File: src/rtl/eight_queen_pkg.sv
// -----------------------------------------------------------------------------
// eight_queen_pkg
// Shared types and helpers for the N-queens sequencing controller.
//   CW          : column/row index width (fixed at 3)
//   N_MIN/N_MAX : legal board-size range
//   QW          : width of the flat column stack (N_MAX rows of CW bits)
//   state_t     : controller FSM states
//   queen_at    : extract the column stored for one row of the flat stack
//   col_onehot  : one-hot column vector for an output beat
// -----------------------------------------------------------------------------
package eight_queen_pkg;

    localparam int CW    = 3;
    localparam int N_MIN = 4;
    localparam int N_MAX = 8;
    localparam int QW    = N_MAX * CW;

    typedef enum logic [2:0] {
        S_IDLE      = 3'd0,
        S_CHECK     = 3'd1,
        S_BACKTRACK = 3'd2,
        S_EMIT      = 3'd3,
        S_DONE      = 3'd4
    } state_t;

    // Row r lives in bits [CW*r+CW-1 : CW*r] of the flat stack.
    function automatic logic [CW-1:0] queen_at(input logic [QW-1:0] q,
                                               input logic [CW-1:0] row);
        return q[row*CW +: CW];
    endfunction

    function automatic logic [N_MAX-1:0] col_onehot(input logic [CW-1:0] col);
        logic [N_MAX-1:0] v;
        v      = '0;
        v[col] = 1'b1;
        return v;
    endfunction

endpackage

File: src/rtl/eight_queen_controller_if.sv
// -----------------------------------------------------------------------------
// eight_queen_controller_if
// Handshake, checker and output-stream signals of the N-queens controller.
//   start     : begin a search (host -> controller)
//   conflict  : combinational checker answer for (cand_row, cand_col)
//   ready     : controller idle
//   done      : one-cycle pulse at the end of a search
//   found     : a solution was streamed by the current/last search
//   cand_row  : row under test
//   cand_col  : column under test
//   queens    : flat placed-queen column stack, row r at [3r+2:3r]
//   out_valid : out_bus beat valid
//   out_bus   : one-hot column of the row being streamed
// master = controller side, slave = host/checker side.
// -----------------------------------------------------------------------------
interface eight_queen_controller_if;
    import eight_queen_pkg::*;

    logic              start;
    logic              conflict;
    logic              ready;
    logic              done;
    logic              found;
    logic [CW-1:0]     cand_row;
    logic [CW-1:0]     cand_col;
    logic [QW-1:0]     queens;
    logic              out_valid;
    logic [N_MAX-1:0]  out_bus;

    modport master (
        input  start, conflict,
        output ready, done, found, cand_row, cand_col, queens, out_valid, out_bus
    );

    modport slave (
        output start, conflict,
        input  ready, done, found, cand_row, cand_col, queens, out_valid, out_bus
    );

endinterface

File: src/rtl/eight_queen_column_stack.sv
// -----------------------------------------------------------------------------
// eight_queen_column_stack
// N_MAX x CW register file holding the column of the queen placed in each row.
// One write port, flat read-out of all rows. Entries not being written keep
// their last value, so rows above the current search depth stay stable.
//   i_clk    : clock
//   i_rst_n  : synchronous active-low reset (clears all rows)
//   i_clear  : synchronous clear strobe (start of a new search)
//   i_we     : write enable
//   i_waddr  : row to write
//   i_wdata  : column value to write
//   o_q      : flat stack, row r at [CW*r+CW-1 : CW*r]
// -----------------------------------------------------------------------------
module eight_queen_column_stack
    import eight_queen_pkg::*;
(
    input  logic          i_clk,
    input  logic          i_rst_n,
    input  logic          i_clear,
    input  logic          i_we,
    input  logic [CW-1:0] i_waddr,
    input  logic [CW-1:0] i_wdata,
    output logic [QW-1:0] o_q
);

    logic [N_MAX-1:0][CW-1:0] r_col;

    always_ff @(posedge i_clk) begin
        if (!i_rst_n || i_clear) begin
            r_col <= '0;
        end else if (i_we) begin
            r_col[i_waddr] <= i_wdata;
        end
    end

    assign o_q = r_col;

endmodule

File: src/rtl/eight_queen_controller.sv
// -----------------------------------------------------------------------------
// eight_queen_controller
// Depth-first backtracking N-queens sequencer. One candidate square is tested
// per cycle against an external combinational checker; on success the board
// is streamed one row per cycle as one-hot columns, followed by a done pulse.
//   N            : board size, legal range N_MIN..N_MAX
//   i_clk        : clock, rising edge
//   i_user_reset : synchronous active-low reset
//   bus          : eight_queen_controller_if.master (handshake, checker, stream)
// All outputs are registered except ready, which is decoded from the state.
// -----------------------------------------------------------------------------
module eight_queen_controller
    import eight_queen_pkg::*;
#(
    parameter int N = 8
) (
    input  logic                       i_clk,
    input  logic                       i_user_reset,
    eight_queen_controller_if.master   bus
);

    localparam logic [CW-1:0] LAST = CW'(N - 1);

    state_t            r_state;
    state_t            w_state_nxt;
    logic [CW-1:0]     r_cand_row;
    logic [CW-1:0]     w_row_nxt;
    logic [CW-1:0]     r_cand_col;
    logic [CW-1:0]     w_col_nxt;
    logic [CW-1:0]     r_emit_idx;
    logic [CW-1:0]     w_idx_nxt;
    logic              r_found;
    logic              w_found_nxt;
    logic              r_done;
    logic              w_done_nxt;
    logic              r_out_valid;
    logic              w_ov_nxt;
    logic [N_MAX-1:0]  r_out_bus;
    logic [N_MAX-1:0]  w_bus_nxt;

    logic              w_clear;
    logic              w_we;
    logic [QW-1:0]     w_queens;
    logic [CW-1:0]     w_prev_row;
    logic [CW-1:0]     w_prev_col;

    eight_queen_column_stack u_stack (
        .i_clk   (i_clk),
        .i_rst_n (i_user_reset),
        .i_clear (w_clear),
        .i_we    (w_we),
        .i_waddr (r_cand_row),
        .i_wdata (r_cand_col),
        .o_q     (w_queens)
    );

    // Row we return to when the current row runs out of columns.
    assign w_prev_row = r_cand_row - 1'b1;
    assign w_prev_col = queen_at(w_queens, w_prev_row);

    always_ff @(posedge i_clk) begin
        if (!i_user_reset) begin
            r_state     <= S_IDLE;
            r_cand_row  <= '0;
            r_cand_col  <= '0;
            r_emit_idx  <= '0;
            r_found     <= 1'b0;
            r_done      <= 1'b0;
            r_out_valid <= 1'b0;
            r_out_bus   <= '0;
        end else begin
            r_state     <= w_state_nxt;
            r_cand_row  <= w_row_nxt;
            r_cand_col  <= w_col_nxt;
            r_emit_idx  <= w_idx_nxt;
            r_found     <= w_found_nxt;
            r_done      <= w_done_nxt;
            r_out_valid <= w_ov_nxt;
            r_out_bus   <= w_bus_nxt;
        end
    end

    always_comb begin
        w_state_nxt = r_state;
        w_row_nxt   = r_cand_row;
        w_col_nxt   = r_cand_col;
        w_idx_nxt   = r_emit_idx;
        w_found_nxt = r_found;
        // done/out_valid/out_bus are pulses: zero unless a state asserts them,
        // which also keeps out_bus at 0 whenever out_valid is low.
        w_done_nxt  = 1'b0;
        w_ov_nxt    = 1'b0;
        w_bus_nxt   = '0;
        w_clear     = 1'b0;
        w_we        = 1'b0;

        case (r_state)
            S_IDLE: begin
                if (bus.start) begin
                    w_clear     = 1'b1;
                    w_row_nxt   = '0;
                    w_col_nxt   = '0;
                    w_found_nxt = 1'b0;
                    w_state_nxt = S_CHECK;
                end
            end

            S_CHECK: begin
                if (!bus.conflict) begin
                    w_we = 1'b1;
                    if (r_cand_row == LAST) begin
                        // Row 0 was placed long ago, so beat 0 can be launched
                        // on the same edge that places the last queen.
                        w_idx_nxt   = '0;
                        w_ov_nxt    = 1'b1;
                        w_bus_nxt   = col_onehot(queen_at(w_queens, '0));
                        w_found_nxt = 1'b1;
                        w_state_nxt = S_EMIT;
                    end else begin
                        w_row_nxt = r_cand_row + 1'b1;
                        w_col_nxt = '0;
                    end
                end else if (r_cand_col < LAST) begin
                    w_col_nxt = r_cand_col + 1'b1;
                end else begin
                    w_state_nxt = S_BACKTRACK;
                end
            end

            S_BACKTRACK: begin
                if (r_cand_row == '0) begin
                    // Unreachable for legal N; ends the search without a result.
                    w_found_nxt = 1'b0;
                    w_done_nxt  = 1'b1;
                    w_state_nxt = S_DONE;
                end else begin
                    w_row_nxt = w_prev_row;
                    if (w_prev_col != LAST) begin
                        w_col_nxt   = w_prev_col + 1'b1;
                        w_state_nxt = S_CHECK;
                    end
                end
            end

            S_EMIT: begin
                if (r_emit_idx == LAST) begin
                    w_done_nxt  = 1'b1;
                    w_state_nxt = S_DONE;
                end else begin
                    w_idx_nxt = r_emit_idx + 1'b1;
                    w_ov_nxt  = 1'b1;
                    w_bus_nxt = col_onehot(queen_at(w_queens, r_emit_idx + 1'b1));
                end
            end

            S_DONE: begin
                w_state_nxt = S_IDLE;
            end

            default: begin
                w_state_nxt = S_IDLE;
            end
        endcase
    end

    assign bus.ready     = (r_state == S_IDLE);
    assign bus.done      = r_done;
    assign bus.found     = r_found;
    assign bus.cand_row  = r_cand_row;
    assign bus.cand_col  = r_cand_col;
    assign bus.queens    = w_queens;
    assign bus.out_valid = r_out_valid;
    assign bus.out_bus   = r_out_bus;

endmodule
File: src/flat_wrapper.sv
// flat-port wrapper written by rule: the top's interface ports become plain ports
module eight_queen_controller_flat import eight_queen_pkg::*;
#(
    parameter int N = 8
)
  (i_clk, i_user_reset, bus_start, bus_conflict, bus_ready, bus_done, bus_found, bus_cand_row, bus_cand_col, bus_queens, bus_out_valid, bus_out_bus);
  eight_queen_controller_if bus_i ();
  input  logic i_clk;
  input  logic i_user_reset;
  input wire logic [$bits(bus_i.start)-1:0] bus_start;
  input wire logic [$bits(bus_i.conflict)-1:0] bus_conflict;
  output wire logic [$bits(bus_i.ready)-1:0] bus_ready;
  output wire logic [$bits(bus_i.done)-1:0] bus_done;
  output wire logic [$bits(bus_i.found)-1:0] bus_found;
  output wire logic [$bits(bus_i.cand_row)-1:0] bus_cand_row;
  output wire logic [$bits(bus_i.cand_col)-1:0] bus_cand_col;
  output wire logic [$bits(bus_i.queens)-1:0] bus_queens;
  output wire logic [$bits(bus_i.out_valid)-1:0] bus_out_valid;
  output wire logic [$bits(bus_i.out_bus)-1:0] bus_out_bus;
  assign bus_i.start = bus_start;
  assign bus_i.conflict = bus_conflict;
  assign bus_ready = bus_i.ready;
  assign bus_done = bus_i.done;
  assign bus_found = bus_i.found;
  assign bus_cand_row = bus_i.cand_row;
  assign bus_cand_col = bus_i.cand_col;
  assign bus_queens = bus_i.queens;
  assign bus_out_valid = bus_i.out_valid;
  assign bus_out_bus = bus_i.out_bus;
  eight_queen_controller #(.N(N)) u_core (.i_clk(i_clk), .i_user_reset(i_user_reset), .bus(bus_i));
endmodule
File: config.mk
export PLATFORM = asap7
export DESIGN_NAME = eight_queen_controller_flat
export DESIGN_NICKNAME = d
export VERILOG_FILES = /design/src/rtl/eight_queen_pkg.sv /design/src/rtl/eight_queen_controller_if.sv /design/src/rtl/eight_queen_column_stack.sv /design/src/rtl/eight_queen_controller.sv /design/src/flat_wrapper.sv
export SDC_FILE = /design/constraint.sdc
export NUM_CORES = 1
export LEC_CHECK = 0
export CAP_MARGIN = 10
export CORE_UTILIZATION = 60
export CORNER = TC
export CTS_CLUSTER_SIZE = 20
export DETAILED_ROUTE_END_ITERATION = 10
export DONT_BUFFER_PORTS = 1
export GPL_TIMING_DRIVEN = 0
export MAX_ROUTING_LAYER = M5
export PLACE_DENSITY_LB_ADDON = 0.12
export SKIP_CTS_REPAIR_TIMING = 1
export SLEW_MARGIN = 30
export SYNTH_ARGS = -nofsm -noshare
export SYNTH_HDL_FRONTEND = slang
export SYNTH_HIERARCHICAL = 1
export SYNTH_MINIMUM_KEEP_SIZE = 0
export SYNTH_SLANG_ARGS = --single-unit
File: constraint.sdc
# times in ps, capacitances in fF
create_clock -name i_clk -period 756 [get_ports i_clk]
set_clock_uncertainty 10 [all_clocks]
set_input_delay 113.4 -clock i_clk [delete_from_list [all_inputs] [get_ports i_clk]]
set_output_delay 113.4 -clock i_clk [all_outputs]
set_load 10 [all_outputs]
======== Word-level counts from Yosys, hierarchy flattened ========
Cells that the tools add are included.
operators by class
  add/sub/neg operators ................... 5
  $mul .................................... 2
  $lt $le $gt $ge ......................... 7
  equal/unequal tests ..................... 20
  shift operators ......................... 2
  multiplexer cells ....................... 50
  reduce and logical (&&, ||, !) cells .... 14
operators with widths
  operator                                                                number
  3-bit 2-to-1 mux                                                        20
  24-bit by 6-bit variable part select with 3-bit output                  2
  24-bit bitwise mux                                                      1
  8-bit 2-to-1 mux                                                        3
  3-bit one-hot mux with 3 select lines                                   2
  8-bit one-hot mux with 2 select lines                                   1
  1-bit 2-to-1 mux                                                        15
  5-bit AND reduction                                                     3
  3-bit by 1-bit adder with 3-bit output (second input constant)          4
  3-bit by 4-bit < comparator with 1-bit output (second input constant)   3
  3-bit one-hot mux with 4 select lines                                   1
  3-bit by 2-bit multiplier with 5-bit output (second input constant)     2
  2-bit != test (second input constant)                                   5
  3-bit demux with 3-bit select                                           1
  3-bit by 1-bit >= comparator with 1-bit output (second input constant)  3
  3-bit != test (second input constant)                                   3
  2-bit by 1-bit != test with 1-bit output (second input constant)        4
  1-bit demux with 3-bit select                                           2
  3-bit by 2-bit equality test with 1-bit output (second input constant)  2
  3-bit equality test (second input constant)                             2
  3-bit logical NOT                                                       2
  3-bit by 2-bit != test with 1-bit output (second input constant)        2
  3-bit one-hot mux with 2 select lines                                   1
  6-bit AND reduction                                                     1
  other kinds (12)                                                        15
storage, ports and cells
  bits in registers ....................... 47
  logic and storage cells ................. 116

======== Depth between registers and ports, before layout ========
Gate-level depths: netlist of the first run.
  word-level depth ........................ 9
  gate-level depth with buffers ........... 10
  depth with buffers taken out ............ 8

======== Modules after synthesis ========
Netlist of the first run, hierarchy kept.
by module, submodules not included
  module                    instances  cells an instance  area an instance (um^2)  sequential area each (um^2)
  eight_queen_controller    1          258                28.358                   6.707
  eight_queen_column_stack  1          122                16.009                   6.998

======== Worst setup path before layout of the first run ========
OpenSTA, ideal clock, no wires.
  kind .................................... reg2reg
  from .................................... register u_core.r_cand_row[0] (netlist: u_core/bus.cand_row[0])
  to ...................................... register u_core.r_cand_col[0] (netlist: u_core/bus.cand_col[0])
  setup time .............................. 20.8 ps
  data arrival time ....................... 323.0 ps
  required time ........................... 725.2 ps
  slack ................................... 402.2 ps
  cell stages (with the launch flop) ...... 8
  path through ............................ DFFHQNx1 INVx3 OA211x2 OA21x2 OR5x1 OA211x2 NAND2x1 OA211x2
between the ends
  cells in the longest elaborated chain, start to end .. 7
  elaborated cells on any way between the ends .. 14
  those cells by class .................... 2 x add/sub; 1 x mul; 5 x eq/ne; 1 x shift; 3 x mux; 2 x reduce/logical
RTL lines
  what                                                    RTL line                       source
  start, declared                                         eight_queen_controller.sv:26   logic [CW-1:0] r_cand_row;
  start signal, assigned                                  eight_queen_controller.sv:73   r_cand_row <= w_row_nxt;
  3-bit by 1-bit subtractor with 3-bit output             eight_queen_controller.sv:58   assign w_prev_row = r_cand_row - 1'b1;
  3-bit by 2-bit multiplier with 5-bit output             eight_queen_pkg.sv:29          return q[row*CW +: CW];
  24-bit by 6-bit variable part select with 3-bit output  eight_queen_pkg.sv:29
  3-bit by 1-bit adder with 3-bit output                  eight_queen_controller.sv:139  w_col_nxt = w_prev_col + 1'b1;
  3-bit 2-to-1 mux                                        eight_queen_controller.sv:138  if (w_prev_col != LAST) begin
  3-bit 2-to-1 mux                                        eight_queen_controller.sv:131  if (r_cand_row == '0) begin
  3-bit one-hot mux with 3 select lines                   eight_queen_controller.sv:97   case (r_state)
  end signal, assigned                                    eight_queen_controller.sv:74   r_cand_col <= w_col_nxt;
  end, declared                                           eight_queen_controller.sv:28   logic [CW-1:0] r_cand_col;
Parallel ways exist; a longest one is shown, timed or not. The select of a mux whose other input is x is not followed.
A chain may end at the register's enable or synchronous reset.

======== Worst setup path after layout of the first run ========
Ends and elaborated chain as after synthesis.

==> run_results.csv, run 1 <==
group,metric,value,unit
floorplanning,floorplan.initialDensity,62.13,%
power,peakVddDrop,0.9619,mV
worst_setup_path,element_type_at_the_critical_path_start,"flip-flop",
finish,nNetsFinal,391,
yosys,netlist_instances,380,
global_routing,grt_pass1_vias,3036,
clocking,cts.sink_count,47,
finish,layout_cell_share_with_drive_strength_beyond_1,38.40,%
yosys,synth.lib_cells_used.distinct,38,
power,power.leakage,47.28,nW
sta,max_freq,2650,MHz
floorplanning,design.die.area,112.3,µm²
status,result_of_the_run,"completed",
global_routing,globalRoute.totalOverflow,0,
placement,postPlaceCellArea,46.17,µm²
route,dr.first_iter.drc_count,150,
sta,hold_viol,0,
sta,slew_viol_final,0,
floorplanning,placementRows,31,
route,vias_per_cell,7.589,
worst_setup_path,critical_path.top_delay_family,"compound AO/OA/AOI/OAI gates",
yosys,synthAdderAreaFrac,0,%
worst_setup_path,max_stage_delay,81,ps
clocking,cts.clk_slew.worst_paths,47,ps
worst_setup_path,critical_path_required,796,ps
worst_setup_path,worstPathMaxFanout,17,
finish,layout-area-overhead-vs-synth,5.554,%
yosys,main_combinational_cell_family_by_area_after_synthesis,"simple AND/OR/NAND/NOR gates",
yosys,synth_ff_type,"DFFHQNx1_ASAP7_75t_R",
clocking,cts-buffers-inserted,5,
yosys,synth.cell_area,44.37,µm²
route,routed_wl,944,µm
global_routing,grt_pass1_wl,1483,µm
route,via_count,3415,
yosys,synth_xor_xnor_area_share,1.479,%
sta,grt_setup_unrepaired,"false",
power,power-per-cell-area,3172,nW/µm²
sta,worst_slew_pin_slew,192.8,ps
sta,holdWs,47.13,ps
worst_setup_path,crit_arrival,418,ps
sta,setup-tns-final,0,ps
clocking,root_buffer,"BUFx2_ASAP7_75t_R",
yosys,yosys_warns,34,
global_routing,grt_start_max_net_pins,18,
floorplanning,die_x,10.60,µm
finish,layout.cells.most_common_list,"INVx1_ASAP7_75t_R (70), DFFHQNx1_ASAP7_75t_R (47), OA211x2_ASAP7_75t_R (43)",
yosys,synthesis.nets,384,
route,drt-m2-wl,340,µm
clocking,cts_max_level,2,
finish,finalInstanceArea,46.83,µm²
route,remaining_drc_errors,0,
clocking,clock_latency,62,ps
worst_setup_path,critical_path_class,"reg -> reg",
sta,finalWorstPathRequiredPeriod,377.3,ps
finish,antenna-diode-count,0,
sta,final.period_utilization,49.91,%
finish,mostFrequentLayoutCell,"INVx1_ASAP7_75t_R",
yosys,yosysSeqAreaShare,30.89,%
worst_setup_path,timing.critical_path.cells,"INVx3 > OA211x2 > OA21x2 > OR5x1 > OA211x2 > NAND2x1 > OA211x2",
yosys,postSynthRegisterBits,47,
route,m3WireLength,443,µm
worst_setup_path,critPathMostFrequentCell,"OA211x2_ASAP7_75t_R",
worst_setup_path,path_buf_inv,1,
route,firstDrtPassIters,6,
yosys,synth_compound_area_share,27.21,%
placement,portBuffers,0,
route,m4_routed_length,137,µm
placement,finalWeightedCongestion,0.6195,
worst_setup_path,crit_slowest_cell,"DFFHQNx1_ASAP7_75t_R",
route,drtAntennaViolNets,0,
min_path,hp-class,"reg -> reg",
yosys,ys_async_sr_fraction,0,%
floorplanning,io_pins,46,
sta,setup_viol,0,
sta,max-slew-margin-rel,39.75,%
global_routing,global_route.usage.total,13.54,%
run,max_cap_viol_count,0,
floorplanning,core_area,71.41,µm²
yosys,synth_area_per_cell,0.1168,µm²
clocking,cts_tree,"done",
yosys,yosys.area_share.simple,27.83,%
floorplanning,die_h,10.60,µm
clocking,clock_tree.buffer_depth,2,
worst_setup_path,timing.critical_path.to_type,"flip-flop",
route,post_drt_wl_per_cell,2.098,µm
placement,hpwlAfterDp,713.6,µm
finish,layout_filler_cell_count,387,
Yosys cell counts (all sizes together), types with 12 or more instances:
cell type | number | area share [%]
AO21 | 14 | 2.8
OR3 | 21 | 4.1
NAND2 | 23 | 4.7
INV | 74 | 7.5
NOR2 | 18 | 3.5
DFFHQN | 47 | 31
OR4 | 12 | 2.9
BUF | 22 | 5.1
OA211 | 43 | 11
OA21 | 15 | 3.5
AND2 | 25 | 4.9
per-stage QoR:
step / std cells / total power [mW] / worst slack [ps] / utilization, %
after floorplan: 380 / 0.1119 / 402.2 / -
after global placement: 442 / 0.1154 / 380.8 / 64.66
after detailed placement: 442 / 0.1155 / 380.6 / 64.66
after CTS: 450 / 0.1484 / 379.3 / 65.58
after global routing: 450 / 0.1518 / 369.2 / 65.58
final: 450 / 0.1486 / 378.7 / 65.58
final cells by class:
cell class	instances	area (µm²)	area share, %
Multi-Input combinational cell	237	25.08	53.55
Buffer	22	2.260	4.826
Sequential cell	47	13.71	29.27
Inverter	74	3.324	7.098
Tap cell	62	1.808	3.861
Clock inverter	3	0.2916	0.6227
Clock buffer	5	0.3645	0.7783
flip-flops by register name (all words and copies together), names as in the netlist:
signal	count
u_core/u_stack/o_q	24
u_core/bus.out_bus	8
u_core/bus.cand_col	3
u_core/bus.cand_row	3
u_core/r_emit_idx	3
u_core/r_state	3
u_core/bus.done	1
u_core/bus.found	1
u_core/bus.out_valid	1
final timing paths:
path	startpoint	end	slack, ps	cells after the start
worst max-delay path	u_core/bus.cand_row[0]	u_core/bus.cand_col[0]	379	7
worst min-delay path	u_core/bus.found	u_core/bus.found	47	1
worst max register to register	u_core/bus.cand_row[0]	u_core/bus.cand_col[0]	379	7
worst min register to register	u_core/bus.found	u_core/bus.found	47	1
report_power, final:
group / internal (mW) / switching (mW) / total, mW / leakage [nW]
combinational: 0.0140 / 0.0229 / 0.0369 / 36.3
sequential: 0.0747 / 0.000775 / 0.0755 / 10.3
clock: 0.00925 / 0.0268 / 0.0361 / 0.699
total: 0.0980 / 0.0505 / 0.149 / 47.3
per-layer routing:
layer  part of all wire (%)  track usage (%)  up-vias
M7                        0                -        -
M6                        0                -        0
M5                      2.4            2.076        0
M4                       15            4.064       32
M3                       47            20.94      272
M2                       36            23.42     1765
M1                        -                -     1346
cell families (layout without fill, tap and decap cells):
| group | count (synthesis) | after routing |
|---|---|---|
| compound gates | 101 | 101 |
| buf+inv | 96 | 104 |
| flops | 47 | 47 |
| xor+xnor | 4 | 4 |
| simple gates | 132 | 132 |
No activity file was read; power rests on OpenSTA's default activity.
==> run 2: changes to the inputs <==
- ABC_AREA: default -> 1
- clock period: 756 -> 380 ps (I/O delays scaled with it)
==> run 2 against run 1 <==
Compared with the run above:
- first-iteration DRC count is 57% lower
- largest cell class unchanged
- die area is 17% higher
- synthesized cell count increased by 19%
- global-route usage shrank 0.94 points
- largest power group is now combinational logic
- register-to-register slack got worse by 360 ps
- routed wire length up 9.4%
- sequential cell count unchanged
- total power rose to 4.2 times the previous value
- worst hold slack got worse by 31 ps
- non-clock buffer count decreased by 2
- combinational power rose to 10 times the previous value
==> run_results.csv, run 2 <==
group,metric,value,unit
status,result_of_the_run,"completed",
yosys,yosys_warns,34,
finish,largest_register_ff_count,24,
worst_setup_path,crit_arrival,388,ps
min_path,hp-class,"in -> reg",
min_path,hold_crit_endpoint,"u_core/bus.cand_col[1]",
sta,layout_setup_ws,23.34,ps
worst_setup_path,critical_path_class,"reg -> reg",
finish,layout_cell_share_with_drive_strength_beyond_1,23.04,%
worst_setup_path,element_type_at_the_critical_path_start,"flip-flop",
placement,postPlaceCellArea,55.59,µm²
floorplanning,die_h,11.45,µm
clocking,cts-buffers-inserted,5,
sta,hold_viol,0,
placement,hpwlAfterDp,842.6,µm
sta,max-slew-margin-rel,47.55,%
power,power.total,0.6210,mW
worst_setup_path,worstPathMaxFanout,4,
sta,slew_viol_final,0,
yosys,netlist_top_cells_area,"DFFHQNx1_ASAP7_75t_R (26%), AOI21x1_ASAP7_75t_R (10%), OAI21x1_ASAP7_75t_R (10%), NAND3x1_ASAP7_75t_R (7.2%), AND2x2_ASAP7_75t_R (5.9%)",
power,power.leakage,51.23,nW
power,power-per-cell-area,11030,nW/µm²
yosys,synthesis.nets,456,
placement,dp_slack,1.469,ps
route,post_drt_wl_per_cell,1.956,µm
power,total_switching_power,0.3255,mW
global_routing,grt_pass1_wl,1660,µm
run,max_cap_viol_count,0,
finish,layout_filler_cell_count,505,
yosys,ys_top_cells_by_count,"INVx1_ASAP7_75t_R (70), AOI21x1_ASAP7_75t_R (47), DFFHQNx1_ASAP7_75t_R (47), OAI21x1_ASAP7_75t_R (47), AND2x2_ASAP7_75t_R (36)",
yosys,yosysSeqAreaShare,25.56,%
yosys,synth.lib_cells_used.distinct,31,
yosys,ys_async_sr_fraction,0,%
clocking,clock_tree.buffer_depth,2,
worst_setup_path,r2r-start,"u_core/r_state[1]",
power,p_comb_share,60.3,%
floorplanning,floorplan.initialDensity,62.15,%
global_routing,grt_start_max_net_pins,15,
clocking,cts_max_level,2,
route,drtAntennaViolNets,0,
yosys,synth.cell_area,53.61,µm²
clocking,cts_tree,"done",
power,power_frac_seq,28.4,%
worst_setup_path,critical_path.reg2reg.endpoint,"u_core/bus.cand_col[0]",
finish,layout-area-overhead-vs-synth,5.031,%
yosys,yosys.cell_count.top_type,"INVx1_ASAP7_75t_R",
sta,setup_viol,0,
power,peakVddDrop,4.914,mV
yosys,netlist.top_cell.by_area,"DFFHQNx1_ASAP7_75t_R",
finish,mostFrequentLayoutCell,"INVx1_ASAP7_75t_R",
worst_setup_path,timing.critical_path.to_type,"flip-flop",
sta,final.period_utilization,93.86,%
yosys,synth_top_area_share,25.56,%
sta,worst_slew_pin_slew,167.8,ps
route,vias_per_cell,6.854,
sta,finalWorstPathRequiredPeriod,356.7,ps
worst_setup_path,reg2regPathDepth,10,
route,remaining_drc_errors,0,
yosys,synth_area_per_cell,0.1186,µm²
yosys,synth_ff_type,"DFFHQNx1_ASAP7_75t_R",
floorplanning,design.die.area,131.1,µm²
power,cell_internal_pwr,0.2954,mW
min_path,min_from,"i_user_reset",
yosys,netlist_instances,452,
yosys,postSynthRegisterBits,47,
clocking,cts.sink_count,47,
floorplanning,placementRows,34,
sta,max_freq,2804,MHz
placement,finalWeightedCongestion,0.5871,
floorplanning,core_area,86.26,µm²
global_routing,global_route.usage.total,12.60,%
clocking,clock_latency,58,ps
clocking,cts.clk_slew.worst_paths,45,ps
finish,finalInstanceArea,56.31,µm²
min_path,min_path_cells,3,
floorplanning,io_pins,46,
route,dr.first_iter.drc_count,64,
finish,antenna-diode-count,0,
route,via_count,3619,
route,firstDrtPassIters,3,
worst_setup_path,ff2ff_setup_slack,23,ps
worst_setup_path,critical_path_required,412,ps
global_routing,grt_pass1_vias,3334,
clocking,root_buffer,"BUFx2_ASAP7_75t_R",
route,routed_wl,1033,µm
floorplanning,die_x,11.45,µm
finish,nNetsFinal,464,
finish,final_util,65.28,%
finish,layout.cells.most_common_list,"INVx1_ASAP7_75t_R (67), OAI21x1_ASAP7_75t_R (47), AOI21x1_ASAP7_75t_R (47), DFFHQNx1_ASAP7_75t_R (47), AND2x2_ASAP7_75t_R (36)",
placement,portBuffers,0,
power,swShare,52.42,%
global_routing,globalRoute.totalOverflow,0,
power,p_clk_share,11.3,%
sta,grt_setup_unrepaired,"false",
[run 2: metrics by stage]
| stage | instances | TNS (ps) | hold slack, ps |
|---|---|---|---|
| floorplan | 452 | 0 | 59.26 |
| global placement | 520 | 0 | 66.43 |
| detailed placement | 520 | 0 | 66.11 |
| CTS | 527 | -5.133 | -4.112 |
| global route | 528 | 0 | 15.82 |
| finish | 528 | 0 | 16.50 |
[run 2: layout make-up]
class	instances	area (µm²)	share of cell area, %
multi-input cells	309	33.90	60.20
flip-flops and latches	47	13.71	24.34
inverters	77	3.601	6.396
plain buffers	19	2.449	4.350
well taps	68	1.983	3.521
clock buffers	6	0.4811	0.8545
clock inverters	1	0.1166	0.2071
repair buffers	1	0.07290	0.1295
[run 2: power groups by stage]
stage / sequential [mW] / combinational [mW] / clock [mW]
finish: 0.177 / 0.374 / 0.0701
floorplan: 0.183 / 0.340 / 0
CTS: 0.177 / 0.374 / 0.0706
global route: 0.178 / 0.388 / 0.0743
detailed placement: 0.184 / 0.373 / 0
global placement: 0.184 / 0.371 / 0
[run 2: worst max-delay path by stage]
| stage | start | end | slack, ps | depth (start not counted) |
|---|---|---|---|---|
| floorplan | u_core/u_stack/o_q[0] | u_core/bus.cand_col[2] | 32 | 12 |
| global placement | u_core/u_stack/o_q[0] | u_core/bus.cand_col[2] | 4 | 12 |
| detailed placement | u_core/u_stack/o_q[0] | u_core/bus.cand_col[2] | 1 | 12 |
| CTS | u_core/u_stack/o_q[0] | u_core/bus.cand_col[2] | -5 | 12 |
| global route | u_core/r_state[1] | u_core/bus.cand_col[0] | 5 | 10 |
| finish | u_core/r_state[1] | u_core/bus.cand_col[0] | 23 | 10 |
[run 2: routing by layer]
layer	GRT usage, %	routed length (µm)
M7	-	0
M6	-	0
M5	1.866	25
M4	3.216	96
M3	20.24	514
M2	21.47	397
[run 2: worst max-delay path, cell delays in order, from the launching register on]
cell	delay [ps]
DFFHQNx1_ASAP7_75t_R	67
INVx1_ASAP7_75t_R	28
NOR2x1_ASAP7_75t_R	62
NAND2x1_ASAP7_75t_R	34
INVx1_ASAP7_75t_R	24
NOR2x1_ASAP7_75t_R	15
AND3x1_ASAP7_75t_R	33
INVx1_ASAP7_75t_R	14
AOI21x1_ASAP7_75t_R	24
NAND2x1_ASAP7_75t_R	16
AOI21x1_ASAP7_75t_R	13
[run 2: kinds of logic after synthesis]
kind of cell	count (synthesis)	synth area share, %
AND/OR/NAND/NOR	174	34.16
AO/OA/AOI/OAI	130	27.58
buffers and inverters	96	11.20
flip-flops	47	25.56
XOR/XNOR	5	1.496
==> run 3: changes to the inputs <==
- CORE_MARGIN: default -> 1.2
==> run 3 against run 2 <==
Compared with the run above:
- critical path type unchanged
- sequential power barely moved
- total power up 0.33%
- register-to-register slack gained 5 ps
- maximum frequency increased by 1.3%
- largest power group unchanged
- non-clock buffer count unchanged
- die area is 7.1% higher
- clock-buffer cell count grew 1
- cell count rose by 0.19%
==> run_results.csv, run 3 (synthesis results as in run 2) <==
group,metric,value,unit
placement,portBuffers,0,
clocking,cts.clk_slew.worst_paths,46,ps
power,swShare,52.21,%
route,via_count,3624,
sta,finalWorstPathRequiredPeriod,351.9,ps
power,peakVddDrop,4.289,mV
status,result_of_the_run,"completed",
sta,grt_setup_unrepaired,"false",
floorplanning,die_x,11.85,µm
floorplanning,floorplan.initialDensity,62.15,%
clocking,clock_tree.buffer_depth,2,
worst_setup_path,critical_path_required,414,ps
clocking,cts_max_level,2,
power,cell_internal_pwr,0.2977,mW
sta,max_freq,2842,MHz
route,post_drt_wl_per_cell,1.951,µm
sta,max-slew-margin-rel,47.10,%
power,power.total,0.6230,mW
power,power.leakage,51.27,nW
finish,largest_register_ff_count,24,
floorplanning,io_pins,46,
finish,layout_cell_share_with_drive_strength_beyond_1,23.21,%
power,power_frac_seq,28.4,%
sta,hold_viol,0,
floorplanning,die_h,11.85,µm
placement,finalWeightedCongestion,0.5894,
sta,final.period_utilization,92.61,%
sta,setup_viol,0,
route,firstDrtPassIters,4,
sta,worst_slew_pin_slew,169.3,ps
floorplanning,core_area,86.26,µm²
global_routing,global_route.usage.total,12.19,%
clocking,cts-buffers-inserted,5,
worst_setup_path,element_type_at_the_critical_path_start,"flip-flop",
clocking,cts_tree,"done",
worst_setup_path,crit_arrival,386,ps
placement,dp_slack,1.582,ps
floorplanning,design.die.area,140.5,µm²
sta,slew_viol_final,0,
global_routing,grt_start_max_net_pins,15,
worst_setup_path,critical_path_class,"reg -> reg",
min_path,hp-class,"in -> reg",
global_routing,globalRoute.totalOverflow,0,
power,p_comb_share,60.0,%
finish,nNetsFinal,464,
route,drtAntennaViolNets,0,
clocking,clock_latency,59,ps
route,dr.first_iter.drc_count,72,
finish,layout.cells.most_common_list,"INVx1_ASAP7_75t_R (67), OAI21x1_ASAP7_75t_R (47), AOI21x1_ASAP7_75t_R (47), DFFHQNx1_ASAP7_75t_R (47), AND2x2_ASAP7_75t_R (36)",
run,max_cap_viol_count,0,
power,power-per-cell-area,11050,nW/µm²
power,p_clk_share,11.6,%
worst_setup_path,timing.critical_path.to_type,"flip-flop",
route,vias_per_cell,6.851,
finish,antenna-diode-count,0,
sta,layout_setup_ws,28.09,ps
global_routing,grt_pass1_wl,1667,µm
finish,mostFrequentLayoutCell,"INVx1_ASAP7_75t_R",
clocking,cts.sink_count,47,
power,total_switching_power,0.3253,mW
route,routed_wl,1032,µm
route,remaining_drc_errors,0,
placement,hpwlAfterDp,835,µm
finish,layout-area-overhead-vs-synth,5.139,%
worst_setup_path,worstPathMaxFanout,4,
sta,setup-tns-final,0,ps
clocking,root_buffer,"BUFx2_ASAP7_75t_R",
floorplanning,placementRows,34,
global_routing,grt_pass1_vias,3325,
[run 3: cell count changes in the layout (fill, tap and decap cells not counted), sizes merged]
cell	change
BUF	+1
[run 3: final timing paths]
path | start | endpoint | slack, ps | depth (start not counted)
hold / removal | i_user_reset | u_core/bus.cand_col[1] | 15 | 3
setup reg to reg | u_core/r_state[1] | u_core/bus.cand_col[0] | 28 | 10
setup / recovery | u_core/r_state[1] | u_core/bus.cand_col[0] | 28 | 10
hold reg to reg | u_core/r_state[0] | u_core/r_state[0] | 75 | 3
[run 3: critical path, cell delays in order, from the launching register on]
cell and delay [ps]:
DFFHQNx1_ASAP7_75t_R 67, INVx1_ASAP7_75t_R 28, NOR2x1_ASAP7_75t_R 62, NAND2x1_ASAP7_75t_R 33, INVx1_ASAP7_75t_R 23, NOR2x1_ASAP7_75t_R 14, AND3x1_ASAP7_75t_R 32, INVx1_ASAP7_75t_R 13
AOI21x1_ASAP7_75t_R 24, NAND2x1_ASAP7_75t_R 16, AOI21x1_ASAP7_75t_R 13
[run 3: layout make-up]
type / count / area, µm²
sequential: 47 / 13.71
multi-input combinational: 309 / 33.90
timing repair buffer: 1 / 0.07290
buffer: 19 / 2.449
clock inverter: 1 / 0.1021
inverter: 77 / 3.601
tap: 68 / 1.983
fill: 478 / 29.89
clock buffer: 7 / 0.5540
[run 3: power by group through the flow]
stage / registers [mW] / logic (mW) / clock network [mW]
2_1_floorplan: 0.183 / 0.340 / 0
3_3_place_gp: 0.184 / 0.371 / 0
3_5_place_dp: 0.184 / 0.373 / 0
4_1_cts: 0.177 / 0.374 / 0.0734
5_1_grt: 0.178 / 0.388 / 0.0768
6_report: 0.177 / 0.374 / 0.0723
[run 3: per-layer routing]
metal | vias up | wire (µm) | GRT usage, %
M7 | - | 0 | -
M5 | 0 | 27 | 1.823
M1 | 1477 | - | -
M6 | 0 | 0 | -
M3 | 155 | 519 | 19.78
M2 | 1960 | 405 | 20.80
M4 | 32 | 80 | 2.720
[run 3: stage by stage]
step	area, µm²	hold slack, ps	std cells	utilization [%]
5_1_grt	56.37	14.77	529	65.35
3_3_place_gp	55.59	66.41	520	64.45
4_1_cts	56.25	-5.987	528	65.21
3_5_place_dp	55.59	65.62	520	64.45
6_report	56.37	15.11	529	65.35
2_1_floorplan	53.61	59.26	452	-
